--- src/rtl/uart_receive.sv ---
// UART receiver: 8 data bits, one parity bit, one stop bit; samples mid-bit.
// Accepted bytes land in data with a sticky ready flag; tx_o echoes the synchronized line.
module uart_receive #(
   parameter int CLKS_PER_BIT = 20,
   parameter bit PARITY_ODD   = 1'b0
) (
   input  logic       clk,
   input  logic       reset,
   input  logic       rx_i,
   input  logic       reset_ready,
   output logic [7:0] data,
   output logic       ready,
   output logic       tx_o
);

   localparam int CW = $clog2(CLKS_PER_BIT + 1);
   localparam logic [CW-1:0] HALF_M1 = CW'(CLKS_PER_BIT / 2 - 1);
   localparam logic [CW-1:0] FULL_M1 = CW'(CLKS_PER_BIT - 1);

   typedef enum logic [2:0] {IDLE, START, DATA, PARITY, STOP} state_t;

   state_t          state, state_next;
   logic [CW-1:0]   cnt, cnt_next;
   logic [2:0]      bit_idx, bit_idx_next;
   logic [7:0]      shift_reg, shift_next;
   logic            par_ok, par_ok_next;
   logic [7:0]      data_next;
   logic            ready_next;
   logic            load;
   logic            sync_a, rx_s, rx_prev;

   assign tx_o = rx_s;

   always_ff @(posedge clk or posedge reset) begin
      if (reset) begin
         sync_a    <= 1'b1;
         rx_s      <= 1'b1;
         rx_prev   <= 1'b1;
         state     <= IDLE;
         cnt       <= '0;
         bit_idx   <= '0;
         shift_reg <= '0;
         par_ok    <= 1'b0;
         data      <= '0;
         ready     <= 1'b0;
      end else begin
         sync_a    <= rx_i;
         rx_s      <= sync_a;
         rx_prev   <= rx_s;
         state     <= state_next;
         cnt       <= cnt_next;
         bit_idx   <= bit_idx_next;
         shift_reg <= shift_next;
         par_ok    <= par_ok_next;
         data      <= data_next;
         ready     <= ready_next;
      end
   end

   always_comb begin
      state_next   = state;
      cnt_next     = cnt + CW'(1);
      bit_idx_next = bit_idx;
      shift_next   = shift_reg;
      par_ok_next  = par_ok;
      data_next    = data;
      load         = 1'b0;
      case (state)
         IDLE: begin
            cnt_next = '0;
            if (!rx_s && rx_prev) state_next = START;
         end
         START: begin
            if (cnt == HALF_M1) begin
               cnt_next     = '0;
               bit_idx_next = '0;
               state_next   = rx_s ? IDLE : DATA;
            end
         end
         DATA: begin
            if (cnt == FULL_M1) begin
               cnt_next     = '0;
               shift_next   = {rx_s, shift_reg[7:1]};
               bit_idx_next = bit_idx + 3'd1;
               if (bit_idx == 3'd7) state_next = PARITY;
            end
         end
         PARITY: begin
            if (cnt == FULL_M1) begin
               cnt_next    = '0;
               par_ok_next = (rx_s == ((^shift_reg) ^ PARITY_ODD));
               state_next  = STOP;
            end
         end
         STOP: begin
            if (cnt == FULL_M1) begin
               cnt_next   = '0;
               state_next = IDLE;
               if (rx_s && par_ok) begin
                  data_next = shift_reg;
                  load      = 1'b1;
               end
            end
         end
         default: state_next = IDLE;
      endcase
   end

   // A new byte outranks a simultaneous acknowledge.
   always_comb begin
      ready_next = ready;
      if (load)             ready_next = 1'b1;
      else if (reset_ready) ready_next = 1'b0;
   end

endmodule

--- config.mk ---
export PLATFORM = ihp-sg13g2
export DESIGN_NAME = uart_receive
export DESIGN_NICKNAME = d
export VERILOG_FILES = /design/src/rtl/uart_receive.sv
export SDC_FILE = /design/constraint.sdc
export NUM_CORES = 1
export LEC_CHECK = 0
export CORE_MARGIN = 22
export CORE_UTILIZATION = 60
export CTS_CLUSTER_SIZE = 5
export DETAILED_ROUTE_END_ITERATION = 6
export DONT_BUFFER_PORTS = 1
export GPL_TIMING_DRIVEN = 0
export PLACE_DENSITY_LB_ADDON = 0.2
export SYNTH_ARGS = -nofsm -noshare
export SYNTH_HDL_FRONTEND = slang
export SYNTH_SLANG_ARGS = --single-unit
--- constraint.sdc ---
create_clock -name clk -period 1.48 [get_ports clk]
set_input_delay 0.148 -clock clk [delete_from_list [all_inputs] [get_ports clk]]
set_output_delay 0.148 -clock clk [all_outputs]
set_load 0.005 [all_outputs]
==> results of run 1 <==
==> routing by layer <==
layer / vias up / wire (microns) / track usage [%]
Metal5: - / 0 / 0
Metal4: 0 / 76 / 0
Metal3: 9 / 1710 / 7.67
Metal2: 416 / 1800 / 10.7
Metal1: 486 / - / -
==> placed cells by master, fill, tap and decap left out, drive strengths merged <==
cell type,n
nor2,9
nand3b,1
nand2b,3
nor4,1
nor3,3
nand3,3
nor2b,4
mux4,1
and2,5
o21ai,5
or2,1
nand4,3
nand2,9
mux2,15
buf,20
xnor2,10
inv,7
a22oi,2
xor2,4
dfrbpq,32
and4,1
dlygate4sd3,1
a21oi,3
==> report_power, final <==
part           internal [mW]  switching (mW)
combinational          0.130           0.100
clock                  0.119           0.175
sequential              1.30          0.0881
==> metrics by stage <==
| stage | total power, mW | setup WS [ps] | std cells | TNS [ps] |
|---|---|---|---|---|
| 6_report | 1.91 | 159 | 143 | 0 |
| 5_1_grt | 1.98 | 72.0 | 143 | 0 |
| 4_1_cts | 1.91 | 41.1 | 141 | 0 |
| 3_5_place_dp | 1.62 | 63.7 | 131 | 0 |
| 3_3_place_gp | 1.61 | -32.1 | 124 | -244 |
| 2_1_floorplan | 1.57 | 235 | 124 | 0 |
==> worst paths after layout <==
check	from	slack, ps	depth (start not counted)	to
setup reg to reg	cnt[0]	160	5	data[7]
setup / recovery	cnt[0]	160	5	data[7]
hold / removal	reset_ready	60	2	ready
max in group asynchronous	reset	720	4	data[7]
min in group asynchronous	reset	200	2	shift_reg[4]
hold reg to reg	sync_a	210	0	tx_o
==> cell type report <==
cell class                 count  area (sq um)  share of cell area (%)
multi-input combinational     83           996                    35.7
buffer                         2          14.5                   0.521
sequential                    32          1570                    56.2
timing repair buffer          10          88.9                    3.19
clock buffer                   9          81.6                    2.93
inverter                       7          38.1                    1.37
==> cells by family after synthesis <==
group	after synthesis	synth area share, %
mux	16	11.9
flops	32	59.9
buf+inv	9	2.01
simple gates	43	14.8
compound gates	10	3.60
xor+xnor	14	7.77
==> worst max-delay path: cells and delay by family (launching register included) <==
| family | cells | cell delay, ps |
|---|---|---|
| buffers and inverters | 2 | 390 |
| AND/OR/NAND/NOR | 2 | 330 |
| flip-flops | 1 | 270 |
| multiplexers | 1 | 210 |
==> what timing repair did <==
action                                  in CTS  in global routing
endpoints found under the setup margin       0                  8
endpoints found under the hold margin        1                  0
setup buffers                                0                  2
hold buffers                                 1                  0
==> impl_results.md, run 1 <==
- Status: complete, no violations
- Element type at the critical path start: register
- Iteration-0 DRC Markers: 64
- Slowest cell on the critical path: dfrbpq_1
- Crit-path cells: nand4_1, buf_4, nor4_2, buf_1, mux2_1
- Drt first pass iters: 4
- Pins over their fanout limit: 0
- Highest clock rate: 757 MHz
- # DRC: 0
- Final hold vios: 0
- CTS tree: done
- Site Rows: 17
- Hold WS: between 50 and 60 ps
- Finish-stage setup viols: 0
- Initial antenna violation count: 0
- Clock network latency to the later pin of the worst-skew pair: 230 ps
- Worst endpoint required time: ~1600 ps
- Avg WL per Cell: ~25 microns
- Cell taking the most area after synthesis: dfrbpq_1
- Seq/Total Area, Yosys: between 50% and 60%
- Starting Density: between 60% and 70%
- Clock-pin transition on the worst setup and hold timing paths: 50 ps
- Post-Syn Nets: 128
- First-pass GRT wire length: between 5 and 6 mm
- Slew @ Worst Pin: 238 ps
- DR vias: slightly above 900
- Ranking of synthesized cells by area: dfrbpq_1, mux2_1, xnor2_1
- Max Fanout on Critical Path: 8
- Post-Syn Instances: between 100 and 150
- Most frequent cell after synthesis: dfrbpq_1
- Die Span Y: between 100 and 150 microns
- Chip width: roughly 110 microns
- Routability Congestion: 0.490
- Ys Warns: 1
- Share of cells above drive strength 1: between 8 and 9%
- Largest net degree at the start of global routing: 9
- Number of max-cap violations: 0
- RSZ-0062 raised after global routing: false
- Final wirelength: 3.59 mm
- Skew final: approximately 6.6 ps
- Worst Hold Class: in2reg
- Final net count: 149
- CP Class: reg2reg
- VDD IR max: approximately 3.8 mV
- PortBufs: 0
- Max_slew headroom: 90.5%
- Post-DP Area: ~2700 sq um
- Vias in the first global route: around 940
- Crit path DAT: 1430 ps
- Inserted Clock Buffers: 9
- Final Cell Area: between 2000 and 3000 sq um
- Top FF cell, synth: dfrbpq_1
- Max Slew Vio Count: 0
- Mean Syn Cell Area: ~21 sq um
- DR vias/cell: approximately 6.4
- N_diodes: 0
- Post-synth top cells: dfrbpq_1, mux2_1, xnor2_1
- FILL cells: 193
- Htree depth: 3
- Mapped Area: around 2600 sq um
- Core area: between 4000 and 5000 sq um
- Die ar.: 12100 sq um
- Post-layout util: between 60% and 70%
- Post-CTS resize count: 0
- # IOs: 14
- Post-DP HPWL: ~2.7 mm
- Antenna Violating Nets Remaining: 0
- Total global-route track usage: around 4.5%
- Post-synth top area share: roughly three fifths
- PD cells: 684 nW/um^2
- LEAKAGE: approximately 100 nW
- Sink Count: 32
- Synth Register Bits: 32
- Fin crit period: roughly 1300 ps
- Num tapcells: 0
- GRT overflow: 0
- Max incr delay on CP: 270 ps
- Period utilization: 89.3%
- Clock root cell: buf_2
- Critical Path End Type: register
- Yosys cell types: 23
- CTS Buffer Depth: 2
- Area delta synth->final: 6.52%
Power figures use the tool's default switching activity.
==> run 2, diff against run 1 <==
--- a/config.mk
+++ b/config.mk
@@ -6,7 +6,8 @@
 export NUM_CORES = 1
 export LEC_CHECK = 0
 export CORE_MARGIN = 22
-export CORE_UTILIZATION = 60
+export CORE_UTILIZATION = 67
+export CTS_BUF_LIST = sg13g2_buf_4
 export CTS_CLUSTER_SIZE = 5
 export DETAILED_ROUTE_END_ITERATION = 6
 export DONT_BUFFER_PORTS = 1
==> constraint.sdc (replaced) <==
create_clock -name clk -period 1.7 [get_ports clk]
set_input_delay 0.17 -clock clk [delete_from_list [all_inputs] [get_ports clk]]
set_output_delay 0.17 -clock clk [all_outputs]
set_load 0.005 [all_outputs]
==> run 2 against run 1 <==
  * Routed wire length shrank 5.3%
  * Combinational power shrank 14%
  * Final cell count shrank 1.4%
  * Largest cell class unchanged
  * Critical endpoint unchanged
  * Hold slack gained 41 ps
  * Critical path type unchanged
==> impl_results.md, run 2 (synthesized netlist as in run 1, its figures left out) <==
- CTS Buffer Depth: 2 (unchanged)
- # DRC: 0 (unchanged)
- Sw Ratio: 18.1% (was 19.0%)
- Crit path DAT: 1500 ps (was 1430 ps)
- Inserted Clock Buffers: 9 (unchanged)
- Final net count: 147 (was 149)
- Max Slew Vio Count: 0 (unchanged)
- First-pass GRT wire length: 5.51 mm (was 5.75 mm)
- Commonest non-fill, non-tap cell in the layout: dfrbpq_1 (unchanged)
- DR vias/cell: 6.50 (was 6.37)
- CP Class: reg2reg (unchanged)
- Critical Path End Type: register (unchanged)
- Worst endpoint required time: 1790 ps (was 1590 ps)
- Final hold vios: 0 (unchanged)
- VDD IR max: 2.71 mV (was 3.75 mV)
- GRT overflow: 0 (unchanged)
- DR vias: 916 (was 911)
- PortBufs: 0 (unchanged)
- Critical path depth in cells: 5 (unchanged)
- Drt first pass iters: 4 (unchanged)
- Iteration-0 DRC Markers: 53 (was 64)
- Starting Density: 69.3% (was 61.9%)
- Max Fanout on Critical Path: 8 (unchanged)
- R2R Setup Slk: 300 ps (was 160 ps)
- CTS tree: done (unchanged)
- Element type at the critical path start: register (unchanged)
- Slew @ Worst Pin: 305 ps (was 238 ps)
- Chip width: 106 microns (was 110 microns)
- Clock network power share: 19.9% (was 15.4%)
- Buf/Inv on CP: 1 (was 2)
- Htree depth: 3 (unchanged)
- Finish-stage setup viols: 0 (unchanged)
- Fin crit period: 1400 ps (was 1320 ps)
- Worst Hold Class: in2reg (unchanged)
- Part of the power in registers: 68.8% (was 72.6%)
- TNS Setup: 0 ps (unchanged)
- Worst Hold Endpoint: ready (unchanged)
- Core area: 3770 sq um (was 4230 sq um)
- Site Rows: 16 (was 17)
- Pint: 1.44 mW (was 1.54 mW)
- Status: complete, no violations (unchanged)
- # IOs: 14 (unchanged)
- Non-filler instance count after layout: 141 (was 143)
- Skew final: 1.43 ps (was 6.57 ps)
- Slowest cell on the critical path: nand4_1 (was dfrbpq_1)
- Largest net degree at the start of global routing: 9 (unchanged)
- Clock-pin transition on the worst setup and hold timing paths: 40 ps (was 50 ps)
- Share of cells above drive strength 1: 7.80% (was 8.39%)
- Max_slew headroom: 87.8% (was 90.5%)
- Commonest non-fill, non-tap cells in the layout: dfrbpq_1, mux2_1, xnor2_1 (was dfrbpq_1, mux2_1, buf_1, xnor2_1)
- Max incr delay on CP: 290 ps (was 270 ps)
- Sink Count: 32 (unchanged)
- Clock root cell: buf_4 (was buf_2)
- Area delta synth->final: 7.56% (was 6.52%)
- Die ar.: 11300 sq um (was 12100 sq um)
- Total global-route track usage: 4.65% (was 4.50%)
- CP top delay family: simple AND/OR/NAND/NOR gates (was buffers and inverters)
- RSZ-0062 raised after global routing: false (unchanged)
- Power Total: 1.75 mW (was 1.91 mW)
- N_diodes: 0 (unchanged)
- Routability Congestion: 0.503 (was 0.490)
- Crit-path cells: nor2_2, nand4_1, nor4_2, buf_1, mux2_1 (was nand4_1, buf_4, nor4_2, buf_1, mux2_1)
- Placed insts: 131 (unchanged)
- Number of max-cap violations: 0 (unchanged)
- Avg WL per Cell: 24.1 microns (was 25.1 microns)
- Num tapcells: 0 (unchanged)
- Post-DP HPWL: 2.55 mm (was 2.68 mm)
- Clock network latency to the later pin of the worst-skew pair: 210 ps (was 230 ps)
- Worst R2R Path Depth: 5 (unchanged)
- Initial antenna violation count: 0 (unchanged)
- PD cells: 623 nW/um^2 (was 684 nW/um^2)
- Final wirelength: 3.40 mm (was 3.59 mm)
- LEAKAGE: 79.4 nW (was 104 nW)
- Post-CTS resize count: 0 (unchanged)
- Reg-to-Reg Start: cnt[2] (was cnt[0])
- Antenna Violating Nets Remaining: 0 (unchanged)
- Highest clock rate: 714 MHz (was 757 MHz)
- Die Span Y: 106 microns (was 110 microns)
- Hold path start: reset_ready (unchanged)
- Psw: 317 uW (was 363 uW)
- R2R Path End: data[7] (unchanged)
- Hold path depth: 2 (unchanged)
- Pins over their fanout limit: 0 (unchanged)
- Combinational Power Share: 11.3% (was 12.0%)
- Vias in the first global route: 919 (was 944)
- Period utilization: 82.4% (was 89.3%)
## run 2: metrics by stage
stage          hold WS (ps)  util (%)  setup WS, ps  cell area [sq um]
2_1_floorplan           184         -           455               2620
5_1_grt                96.2      74.6           167               2810
3_5_place_dp            190      70.7           300               2670
4_1_cts                1.37      74.1           286               2800
3_3_place_gp            187      69.3           195               2620
6_report               97.9      74.6           300               2810
## run 2: layer usage
| metal | global-route usage (%) | vias to the layer above | wire (microns) |
|---|---|---|---|
| Metal1 | - | 483 | - |
| Metal2 | 12.1 | 421 | 1820 |
| Metal5 | 0 | - | 0 |
| Metal4 | 0 | 0 | 46 |
| Metal3 | 7.15 | 12 | 1530 |
## run 2: worst max-delay path by stage
stage          slack, ps  startpoint      end
2_1_floorplan        450      cnt[2]  data[0]
3_3_place_gp         200      cnt[2]  data[5]
3_5_place_dp         300      cnt[0]  data[4]
4_1_cts              290      cnt[2]  data[4]
5_1_grt              170      cnt[3]  data[7]
6_report             300      cnt[2]  data[7]
## run 2: what timing repair did
item | 4_1_cts | 5_1_grt
setup buffers | 0 | 0
setup endpoints to repair | 0 | 0
hold buffers | 0 | 1
endpoints found under the hold margin | 0 | 1
## run 2: layout make-up
cell class	count	area [sq um]
sequential	32	1570
multi-input combinational	83	996
fill	140	960
clock buffer	9	131
timing repair buffer	8	67.1
inverter	7	38.1
buffer	2	14.5
## run 2: power by group through the flow
| stage | sequential, mW | clock (mW) | combinational (mW) |
|---|---|---|---|
| after floorplan | 1.20 | 0 | 0.168 |
| after global placement | 1.22 | 0 | 0.185 |
| after detailed placement | 1.22 | 0 | 0.195 |
| after CTS | 1.21 | 0.357 | 0.197 |
| after global routing | 1.22 | 0.380 | 0.225 |
| final | 1.21 | 0.350 | 0.198 |
